## config.mk

```make
export PLATFORM = asap7
export DESIGN_NAME = add_serial_sched
export DESIGN_NICKNAME = d
export VERILOG_FILES = /design/src/rtl/add_serial_sched.sv
export SDC_FILE = /design/constraint.sdc
export NUM_CORES = 1
export LEC_CHECK = 0
export BUFFER_PORTS_ARGS = -buffer_cell BUFx4_ASAP7_75t_R
export CAP_MARGIN = 20
export CORE_ASPECT_RATIO = 1.5
export CORE_MARGIN = 1.5
export CORE_UTILIZATION = 45
export CORNER = BC
export CTS_CLUSTER_DIAMETER = 20
export DETAILED_ROUTE_END_ITERATION = 7
export PLACE_DENSITY_LB_ADDON = 0.15
export SLEW_MARGIN = 15
export SYNTH_ARGS = -nofsm -noshare
export SYNTH_HDL_FRONTEND = slang
export SYNTH_SLANG_ARGS = --single-unit
```

## constraint.sdc

```tcl
# times in ps, capacitances in fF
create_clock -name clk -period 250 [get_ports clk]
set_input_delay 25 -clock clk [delete_from_list [all_inputs] [get_ports clk]]
set_output_delay 25 -clock clk [all_outputs]
set_load 1 [all_outputs]
```

## src/rtl/add_serial_sched.sv

```systemverilog
// add_serial_sched: round-robin scheduler that shares one bit-serial adder
// (start/done handshake) among NREQ requesters.
// Each accepted operand pair goes to the adder, and the sum comes back on a
// valid/ready response channel tagged with the requester id.
//
// Ports:
//   clk, rst           clock (rising edge), asynchronous active-high reset
//   req                per-requester level request, held until its gnt bit is seen
//   req_a, req_b       operands; requester i is at [i*W +: W]
//   gnt                one-hot grant, valid only in IDLE (same cycle as req)
//   add_en             1-cycle start pulse to the adder
//   add_a, add_b       adder operands, stable from add_en until add_done
//   add_done, add_sum  adder completion pulse and result
//   rsp_valid/ready    response handshake
//   rsp_id, rsp_sum    requester id and sum (modulo 2^W)
//   rsp_err            adder timeout flag
//
// Optional feature: define ADD_SCHED_TIMEOUT_EN to abort WAIT after TMO_CYC cycles
// without add_done. The response then has rsp_sum=0 and rsp_err=1.
// When the macro is undefined, WAIT holds indefinitely and rsp_err is tied to 0.
module add_serial_sched #(
    parameter int unsigned NREQ    = 4,
    parameter int unsigned W       = 8,
    parameter int unsigned IDW     = 2,
    parameter int unsigned TMO_CYC = 31
) (
    input  logic              clk,
    input  logic              rst,
    input  logic [NREQ-1:0]   req,
    input  logic [NREQ*W-1:0] req_a,
    input  logic [NREQ*W-1:0] req_b,
    output logic [NREQ-1:0]   gnt,
    output logic              add_en,
    output logic [W-1:0]      add_a,
    output logic [W-1:0]      add_b,
    input  logic              add_done,
    input  logic [W-1:0]      add_sum,
    output logic              rsp_valid,
    input  logic              rsp_ready,
    output logic [IDW-1:0]    rsp_id,
    output logic [W-1:0]      rsp_sum,
    output logic              rsp_err
);

    // Reject parameter sets the id field or arbiter cannot represent.
    if (NREQ < 2 || NREQ > 8 || (1 << IDW) < NREQ || TMO_CYC < 1) begin : g_cfg_err
        $error("add_serial_sched: unsupported parameter set");
    end

    typedef enum logic [1:0] {S_IDLE, S_ISSUE, S_WAIT, S_RESP} state_t;

    state_t         state;
    logic [IDW-1:0] ptr;
    logic [IDW-1:0] win;
    logic           found;

`ifdef ADD_SCHED_TIMEOUT_EN
    localparam int unsigned CW = $clog2(TMO_CYC + 1);
    logic [CW-1:0] cnt;
`endif

    // Round-robin search: the requester after the last winner has top priority.
    always_comb begin
        int unsigned    idx;
        logic [IDW-1:0] cand;
        win   = '0;
        found = 1'b0;
        idx   = 0;
        cand  = '0;
        for (int unsigned k = 1; k <= NREQ; k++) begin
            idx = 32'(ptr) + k;
            if (idx >= NREQ) begin
                idx = idx - NREQ;
            end
            cand = IDW'(idx);
            if (!found && req[cand]) begin
                found = 1'b1;
                win   = cand;
            end
        end
    end

    // Grant is a same-cycle decode so an idle scheduler accepts with zero latency.
    always_comb begin
        gnt = '0;
        if (state == S_IDLE && found && !rst) begin
            gnt = NREQ'(1) << win;
        end
    end

    // Scheduler FSM with registered adder and response outputs.
    always_ff @(posedge clk or posedge rst) begin
        if (rst) begin
            state     <= S_IDLE;
            ptr       <= IDW'(NREQ - 1);
            add_en    <= 1'b0;
            add_a     <= '0;
            add_b     <= '0;
            rsp_valid <= 1'b0;
            rsp_id    <= '0;
            rsp_sum   <= '0;
`ifdef ADD_SCHED_TIMEOUT_EN
            rsp_err   <= 1'b0;
            cnt       <= '0;
`endif
        end else begin
            case (state)
                S_IDLE: begin
                    if (found) begin
                        add_a  <= req_a[win*W +: W];
                        add_b  <= req_b[win*W +: W];
                        rsp_id <= win;
                        ptr    <= win;
                        add_en <= 1'b1;
                        state  <= S_ISSUE;
                    end
                end
                S_ISSUE: begin
                    add_en <= 1'b0;
                    state  <= S_WAIT;
`ifdef ADD_SCHED_TIMEOUT_EN
                    cnt    <= '0;
`endif
                end
                S_WAIT: begin
                    // add_done wins over a timeout expiring in the same cycle.
                    if (add_done) begin
                        rsp_sum   <= add_sum;
                        rsp_valid <= 1'b1;
                        state     <= S_RESP;
`ifdef ADD_SCHED_TIMEOUT_EN
                        rsp_err   <= 1'b0;
                    end else if (cnt == CW'(TMO_CYC - 1)) begin
                        rsp_sum   <= '0;
                        rsp_err   <= 1'b1;
                        rsp_valid <= 1'b1;
                        state     <= S_RESP;
                    end else begin
                        cnt <= cnt + CW'(1);
`endif
                    end
                end
                S_RESP: begin
                    if (rsp_ready) begin
                        rsp_valid <= 1'b0;
                        state     <= S_IDLE;
                    end
                end
                default: state <= S_IDLE;
            endcase
        end
    end

`ifndef ADD_SCHED_TIMEOUT_EN
    assign rsp_err = 1'b0;
`endif

endmodule

```

# Yosys cells after proc, flatten, opt, wreduce, memory -nomap -nowiden
# Index checks and enable logic that the tools add are counted.
dict set report word_totals {
  reg_bits 32
  wordCells 80
  in_bits 80
}
dict set report classes {
  n_eq_ne 6
  magnitude_cmp 8
  reduce_logical 17
  add_sub_neg 8
  muxes 30
  n_shift 3
}
# op count
set ops {}
lappend ops {{$shiftx 32x6->8} 2}
lappend ops {{$mux 2} 11}
lappend ops {{$lt 2x3->1 const B} 4}
lappend ops {{$mux 1} 11}
lappend ops {{$ge 3x3->1 const B} 3}
lappend ops {{$bmux 1 s2} 4}
lappend ops {{$pmux 2 s4} 1}
lappend ops {{$sub 2x1->2 const B} 4}
lappend ops {{$add 2x2->3 const B} 2}
lappend ops {{$ne 2x2->1 const B} 3}
lappend ops {{$reduce_and 2->1} 3}
lappend ops {{$reduce_and 3->1} 2}
lappend ops {{$logic_and 1x1->1} 5}
lappend ops {{$add 2x3->4 const B} 1}
lappend ops {{$eq 2x2->1 const B} 2}
lappend ops {{$ge 4x3->1 const B} 1}
lappend ops {{$logic_not 1->1} 4}
lappend ops {{$mux 4} 1}
lappend ops {{$pmux 1 s2} 2}
lappend ops {{$reduce_bool 2->1} 2}
lappend ops {{$shl 1x2->4 const A} 1}
lappend ops {{$add 2x1->3 const B} 1}
lappend ops {{$eq 2x1->1 const B} 1}
lappend ops {{$logic_not 2->1} 1}

# Depth between registers and ports, before layout
# Gate-level depths: netlist (run 1).
dict set report depth {
  word_depth 18
  ltp_mapped 6
}

# Least setup slack after synthesis (run 1)
# No wires, ideal clock.
dict set report synth_timing {
  kind {reg2reg}
  startpoint {reg ptr[0]}
  endpoint {reg add_b[4]}
  stages_incl_launch_ff 6
  arrival_ps 180.9
  required_ps 235.1
  slack_ps 54.3
  synth_period_minus_slack_ps 195.7
  setup_time_ps 14.9
  n_path_buf 1
  cell_sequence {DFFASRHQNx1 -> AOI221x1 -> OAI21x1 -> BUFx4f -> AO21x1 -> AO221x2}
}
dict set report synth_via {
  elab_chain_cells 16
  word_cells_on_any_way 40
  cone_classes {add/sub: 8; order compare: 4; shift: 1; mux: 20; reduce/logical: 7}
}
# element line
set synth_lines {}
lappend synth_lines {{start, declared} 53} ;# logic [IDW-1:0] ptr;
lappend synth_lines {{start signal, assigned} 95} ;# ptr <= IDW'(NREQ - 1);
lappend synth_lines {{start signal, assigned} 113} ;# ptr <= win;
lappend synth_lines {{$add 2x1->3} 71} ;# idx = 32'(ptr) + k;
lappend synth_lines {{$ge 3x3->1 / $sub 2x1->2 (equally long branches)} {72, 73}}
lappend synth_lines {{$mux 2} 72} ;# if (idx >= NREQ) begin
lappend synth_lines {{$bmux 1 s2} 76} ;# if (!found && req[cand]) begin
lappend synth_lines {{$mux 1 (implied by the code)} 76}
lappend synth_lines {{$mux 1} 76}
lappend synth_lines {{$logic_not 1->1} 76}
lappend synth_lines {{$logic_and 1x1->1} 76}
lappend synth_lines {{$mux 1} 76}
lappend synth_lines {{$logic_not 1->1} 76}
lappend synth_lines {{$logic_and 1x1->1} 76}
lappend synth_lines {{$mux 1} 76}
lappend synth_lines {{$logic_not 1->1} 76}
lappend synth_lines {{$logic_and 1x1->1} 76}
lappend synth_lines {{$mux 2 / $mux 1 (equally long branches)} 76}
lappend synth_lines {{$shiftx 32x6->8 / $reduce_and 2->1 (equally long branches)} -}
lappend synth_lines {{end signal, assigned} 111} ;# add_b <= req_b[win*W +: W];
lappend synth_lines {{end, declared} 35} ;# output logic [W-1:0] add_b,
# Several ways; a longest one is shown, not always the timed one. The select of a mux whose other input is x is not followed.
# A chain may end at the register's enable or synchronous reset.

# Final worst setup path (run 1)
dict set report layout_timing {
  startpoint {reg ptr[1]}
  endpoint {out gnt[0]}
}
dict set report layout_via {
  elab_chain_cells 18
  word_cells_on_any_way 42
  cone_classes {add/sub: 8; order compare: 4; shift: 1; mux: 21; reduce/logical: 8}
}
# element line
set layout_lines {}
lappend layout_lines {{$add 2x1->3} 71}
lappend layout_lines {{$ge 3x3->1 / $sub 2x1->2 (equally long branches)} {72, 73}}
lappend layout_lines {{$mux 2} 72}
lappend layout_lines {{$bmux 1 s2} 76}
lappend layout_lines {{$mux 1 (implied by the code)} 76}
lappend layout_lines {{$mux 1} 76}
lappend layout_lines {{$logic_not 1->1} 76}
lappend layout_lines {{$logic_and 1x1->1} 76}
lappend layout_lines {{$mux 1} 76}
lappend layout_lines {{$logic_not 1->1} 76}
lappend layout_lines {{$logic_and 1x1->1} 76}
lappend layout_lines {{$mux 1} 76}
lappend layout_lines {{$logic_not 1->1} 76}
lappend layout_lines {{$logic_and 1x1->1} 76}
lappend layout_lines {{$mux 1} 76}
lappend layout_lines {{$logic_and 1x1->1 (2 in series)} 86} ;# if (state == S_IDLE && found && !rst) begin
lappend layout_lines {{$mux 4 (*)} 86}
lappend layout_lines {{end, declared} 32} ;# output logic [NREQ-1:0] gnt,
# Mark *: on every way between the ends. The rest lies on a longest branch, timed or not. The select of a mux whose other input is x is not followed.

==> results of run 1 <==
## placed cells by master, fill, tap and decap left out, drive strengths merged, types with 5 or more instances in the layout
master and count:
OA211 34, AND2 17, TIEHI 32, AO21 36
DFFASRHQN 32, INV 37, BUF 128, AND3 5
OA21 12, AO221 17, NAND2 11
## cell type report
class                   count  share of cell area
clock buffers               8             0.01493
repair buffers            120              0.2652
well taps                  74             0.04701
tie cells                  33             0.03145
flip-flops and latches     32              0.2643
multi-input cells         147              0.3415
inverters                  37             0.03558
## worst register-to-register path: stages (launching register included)
cell,delay [ps]
DFFASRHQNx1,53
INVx1,15
AOI221x1,17
BUFx5,32
OA211x2,43
AO21x1,16
AO221x2,25
## per-stage QoR
stage                     cell area, µm²    util
after floorplan                    32.60       -
after CTS                          45.69  0.6776
final                              45.90  0.6806
after global routing               45.90  0.6806
after detailed placement           45.01  0.6675
after global placement             45.01  0.6675
## metal layers
| metal | GRT usage | wire (µm) | vias up |
|---|---|---|---|
| M7 | 0 | 0 | - |
| M6 | 0 | 0 | 0 |
| M5 | 0.05098 | 75 | 0 |
| M4 | 0.04700 | 109 | 66 |
| M3 | 0.1556 | 394 | 189 |
| M2 | 0.1341 | 266 | 1466 |
| M1 | - | - | 1087 |
## flip-flops by register name, indices dropped and copies added, names as in the netlist
register / cells
rsp_id: 2
add_en: 1
rsp_sum: 8
rsp_valid: 1
add_b: 8
add_a: 8
state: 2
ptr: 2
## cells by family (layout without fill, tap and decap cells)
| kind of cell | Yosys count | after routing | share of synthesized area |
|---|---|---|---|
| other cells | 2 | 33 | 0.002800 |
| flops | 32 | 32 | 0.3882 |
| simple gates | 43 | 43 | 0.1246 |
| compound gates | 104 | 104 | 0.3752 |
| buf+inv | 58 | 165 | 0.1092 |
## report_power, final
| group | switching (W) | leakage, nW | total [W] | internal (W) |
|---|---|---|---|---|
| registers | 0.0000554 | 3.74 | 0.000378 | 0.000323 |
| clock network | 0.0000630 | 0.457 | 0.000118 | 0.0000549 |
| logic | 0.000325 | 20.0 | 0.000804 | 0.000479 |
| total | 0.000443 | 24.2 | 0.00130 | 0.000857 |
## how the worst min path moves through the flow
stage	cells after the start	end	slack [ps]
after detailed placement	2	add_b[5]$_DFFE_PP0P_	43
after global placement	2	add_b[5]$_DFFE_PP0P_	42
after floorplan	1	rsp_sum[0]$_DFFE_PP0P_	30
final	2	add_b[5]$_DFFE_PP0P_	0.7
after CTS	2	add_a[7]$_DFFE_PP0P_	0.6
after global routing	2	add_a[7]$_DFFE_PP0P_	0.05
## repair_timing
item,CTS,global route
resized for setup,0,4
setup buffers,0,1
endpoints found under the setup margin,0,3
==> results.txt, run 1 <==
The number of DRC markers after the initial detailed-route iteration came out at 98. The share of synthesized area in the top cell type comes to 0.3882. The synthesized area divided by synthesized cell count came out at 0.1307 µm². The clock buffer count from CTS is 5. The static power due to leakage is about 24 nW.

Hold is met by 0.7085 ps. After synthesis, the most frequently instantiated cells are AO21x1, INVx1, OA211x2, DFFASRHQNx1, AND2x2. The die outline width came out at 9.803 µm. The count of vias placed by the detailed router is approximately 2.8k. The first detailed-routing pass ran for 4 iterations. The worst path buffer plus inverter count is 3.

The final cell count without fillers came out at around 450. The final global-route overflow total is 0. Of the cells placed in the final design, the portion with a size suffix greater than 1 is 0.5438.

The depth of the worst register-to-register path is 6. The critical path depth in cells is 6. At the pin with the least slew margin, the transition time is 100.5 ps. The slack of the worst reg-to-reg path is 46 ps. The boundary pin count is 113. The number of global-route vias before repair came out at 2793. The family with the most delay on the worst path is buffers and inverters.

The sequential cell area came out at roughly 12 µm². For this design the ratio of total power to cell area is 28320 nW/µm². The sequential share of the synthesized area is 0.3882. Before CTS, the worst setup slack after placement is 44.86 ps. The CTS tree is built. The cell area after synthesis is 31.25 µm². The reg-to-reg critical path startpoint is ptr[1]$_DFFE_PP1P_. The maximum fanout encountered on the critical timing path came out at 33. The number of hold buffers added after CTS was 0. For this run, the number of Yosys warnings is 1.

The die covers about 130 µm². For the worst-skew pair, the clock arrives at the later sink with an insertion delay of 38 ps. The flip-flop and latch count after synthesis came out at 32. The final cycle utilization of the critical path is 0.9575. The required time of the critical path is 225 ps. The final antenna-violating net count is 0.

CTS built an H-tree with a depth of 2. The initial core utilization came out at 0.4633. The maximum number of buffers from clock root to sink came out at 2. The number of hold violations in the final report is 0. The number of sinks handled by clock tree synthesis is 32. The library cell occupying the most area in the post-synthesis netlist is DFFASRHQNx1. The startpoint type of the worst setup path is a register. The HPWL after detailed placement is 679.6 µm. The summed negative setup slack over all endpoints came out at 0 ps. In the post-synthesis netlist, the biggest area contributors are DFFASRHQNx1, OA211x2, AO21x1. After technology mapping, the gate count stands at 239. The async set-reset flop share out of synthesis is 1.000. The number of max-slew violations in the final report is 0. The maximum number of pins on one net before global-route repair is 34.

The vertical die dimension is 13.21 µm. The setup-violating endpoint count in the final report came out at 0. The setup path with the least slack is of type reg2out.

The critical path startpoint is ptr[1]$_DFFE_PP1P_. The largest stage delay on the critical path is between 50 and 60 ps. The routed wire length came out at about 850 µm. The final worst setup slack came out at around 11 ps. The maximum clock rate came out at 4177 MHz.

The capturing element type of the critical path is a primary output. 0 antenna diodes ended up in the layout. The number of input and output port buffers inserted is ~110. Data arrives at the worst endpoint at 214 ps.

The remaining max-slew budget at the tightest pin is 0.6860. In the final layout, the multi-input gates occupy 15.67 µm². Setup repair after global routing left no endpoint under its margin. The most used flip-flop cell after synthesis is DFFASRHQNx1. The endpoint of the worst-slack reg-to-reg timing path is add_a[4]$_DFFE_PP0P_. Counting the fill cells in the layout gives 403. In this run, placement finished with an instance count of 442. The placer congestion estimate is about 0.56. For the finished layout, the period the worst path requires is 239.4 ps. The clock tree root driver cell is BUFx2. The slowest stage of the critical path belongs to the cell DFFASRHQNx1.

The standard cell core area came out at 67.43 µm². The routed length per placed instance is 1.874 µm. The residual DRC count came out at 0. The worst-case clock skew is 2.861 ps. The layout overhead on the synthesized area came out at 46.90%. The total power of the final layout is 0.001300 W. The run finished with clean final reports. The unique cell type count in the Yosys netlist came out at 27. The critical path goes through INVx1 > AOI221x1 > BUFx5 > OR2x2 > AND4x1 > BUFx4. The number of maximum-capacitance violations came out at 0.

The total routing usage reported by global routing is 0.07852. The first global-routing pass estimated 1316 µm of wire. The worst setup path endpoint is gnt[0]. The worst hold path belongs to the class in2async.

The initialized floorplan defines 37 standard-cell rows. Dividing the detail-routed via count by the number of cells gives around 6.2. After the last flow step, the layout net total stands at 456. Clock-pin slew was measured on the worst setup and hold paths at roughly 22 ps. The largest voltage drop on the vdd net is ~0.0063 V.
(Power assumes the default switching activity.)
==> run 2: changes to the inputs <==
--- a/config.mk
+++ b/config.mk
@@ -9,7 +9,7 @@
 export CAP_MARGIN = 20
 export CORE_ASPECT_RATIO = 1.5
 export CORE_MARGIN = 1.5
-export CORE_UTILIZATION = 45
+export CORE_UTILIZATION = 49
 export CORNER = BC
 export CTS_CLUSTER_DIAMETER = 20
 export DETAILED_ROUTE_END_ITERATION = 7
==> results.txt, run 2 (synthesized netlist as in run 1, its figures left out) <==
Dividing the final minimum period by the clock period gives 0.9742. The count of TritonRoute iterations in the first routing pass is 4. The total power of the final layout came out at about 0.0013 W. The number of hold violations in the final report was 0. The final standard cell utilization of the core came out at 0.7498. The largest voltage drop on the vdd net is 0.006269 V. The site row count came out at 35.

The critical path startpoint is ptr[0]$_DFFE_PP1P_. At the worst endpoint, the required time is 225 ps. The number of input and output port buffers inserted is around 110. The number of DRC markers after the initial detailed-route iteration is ~120. At the pin with the least slew margin, the transition time is between 100 and 150 ps.

In the global route stage, overall resource usage came out at 0.08612. The longest clock path from root to sink contains 2 buffers. The placed wire-length estimate after detailed placement came out at between 600 and 700 µm. The initial core utilization is 0.5102. In the final layout, the registers with the most flip-flops are add_a (8), add_b (8), rsp_sum (8). The boundary pin count is 113. The clock network latency to the later pin of the worst-skew pair came out at between 30 and 40 ps. The number of max-slew violations in the final report is 0. The fraction of layout instances using a drive strength above 1 is 0.5450. The worst setup path is of the reg2out kind. The number of maximum-capacitance violations is 0. The maximum number of pins on one net before global-route repair came out at 35. The startpoint of the lowest-slack hold path is add_sum[0]. The worst setup path is launched from a register. In the routed layout, each cell is associated on average with a via count of 6.377. The number of antenna cells inserted is 0.

The post-layout minimum cycle time came out at 243.5 ps. The CTS clock-pin slew for the worst setup and hold paths came out at 21 ps. The maximum clock rate came out at 4106 MHz. The standard cell core area came out at between 60 and 70 µm².

In this run the tightest slew margin relative to its limit is 0.6779. The clock buffer count from CTS came out at 5. The capturing element type of the critical path is a primary output. The slack of the worst reg-to-reg path came out at 49 ps. The number of global-route vias before repair came to 2788. After detailed routing, the total wire length is 854 µm.

The die footprint is 121.6 µm². For this run, design rule violations remaining after detail routing come to 0. On the critical path, the stage with the largest delay is an instance of DFFASRHQNx1. The run finished with clean final reports. The most frequent standard cell in the layout excluding fill and tap cells is BUFx4. The final global-route overflow total is 0. The maximum fanout encountered on the critical timing path is 33. Between clock sinks in the finished design, the worst skew comes to 2.504 ps. Leaving out fill and tap cells, the most frequent cells in the layout are BUFx4, INVx1, AO21x1. The number of nets in the layout came out at 458.

The H-tree depth came out at 2. Walking the worst path, the cells encountered are AOI221x1 > BUFx4f > OR2x2 > AND4x1 > BUFx4. The number of sinks handled by clock tree synthesis is 32. In this run the critical register-to-register path is launched from ptr[1]$_DFFE_PP1P_. The final antenna-violating net count came out at 0. Summing over every cut layer, the via total after detailed routing is 2857. The clock tree root driver cell is BUFx2. The CTS tree is built.

The largest stage delay on the critical path is ~57 ps. The summed negative setup slack over all endpoints is 0 ps. After detailed routing, the average wire length per cell comes to 1.906 µm. At the end of routability-driven placement, the weighted congestion stood at around 0.55. The data arrival time of the critical path is 219 ps. The die outline width is between 9 and 10 µm. The layout overhead on the synthesized area came out at 46.94%. The first-pass GRT wire length came out at roughly 1300 µm. The path class of the tightest hold or removal check is in2reg. The static power due to leakage came out at 24.31 nW.

The die is ~13 µm tall. The areal power density over the cells came out at 28500 nW/µm². The setup-violating endpoint count in the final report is 0.
[run 2: cell types whose count changed in the layout (fill, tap and decap cells not counted)]
cell / before / now
AND2x2: 16 / 17
AND2x4: 1 / 0
BUFx2: 7 / 6
BUFx3: 7 / 8
BUFx4f: 1 / 2
BUFx5: 1 / 0
BUFx8: 1 / 2
[run 2: where the power goes]
group | switching [W] | total (W) | internal, W
Sequential | 0.0000553 | 0.000378 | 0.000323
Combinational | 0.000326 | 0.000805 | 0.000479
Clock | 0.0000627 | 0.000125 | 0.0000628
Total | 0.000444 | 0.00131 | 0.000865
[run 2: worst max-delay path, delay by kind of cell, from the launching register on]
family                 cells  cell delay (ps)
DFF                        1               57
and+or+nand+nor            2               46
buffers and inverters      2               48
AOI/OAI and AO/OA          1               24
[run 2: cell type report]
class                   instances  area [µm²]
clock buffers                   7      0.7144
fillers                       315       15.32
inverters                      37       1.633
multi-input cells             147       15.62
flip-flops and latches         32       12.13
well taps                      70       2.041
tie cells                      33       1.443
repair buffers                122       12.33
[run 2: per-layer routing]
metal  wire (µm)  global-route usage  vias up
M7             0                   0        -
M6             0                   0        0
M5            80             0.05151        0
M4           113             0.04692       76
M3           402              0.1676      227
M2           258              0.1600     1464
M1             -                   -     1090
[run 2: final timing paths]
kind                                     endpoint  depth (start not counted)
max                                        gnt[0]                          5
min                        rsp_sum[0]$_DFFE_PP0P_                          2
max reg2reg                  add_a[2]$_DFFE_PP0P_                          6
min reg2reg                  state[1]$_DFFE_PP0P_                          1
max in group asynchronous      ptr[1]$_DFFE_PP1P_                          4
min in group asynchronous    add_b[5]$_DFFE_PP0P_                          3
[run 2: stage by stage]
| stage | hold WS [ps] | setup WS, ps | area [µm²] | cells |
|---|---|---|---|---|
| after floorplan | 29.88 | 54.29 | 32.60 | 270 |
| after global placement | 40.17 | 52.63 | 44.98 | 439 |
| after detailed placement | 40.57 | 48.51 | 44.98 | 439 |
| after CTS | 0.2004 | 4.199 | 45.69 | 446 |
| after global routing | 3.281 | -0.6136 | 45.91 | 448 |
| final | 5.889 | 6.462 | 45.91 | 448 |
[run 2: what timing repair did]
item / in CTS / in global routing
hold buffers: 0 / 1
setup endpoints to repair: 0 / 2
hold endpoints to repair: 0 / 3
setup buffers: 0 / 1
resized for setup: 0 / 2
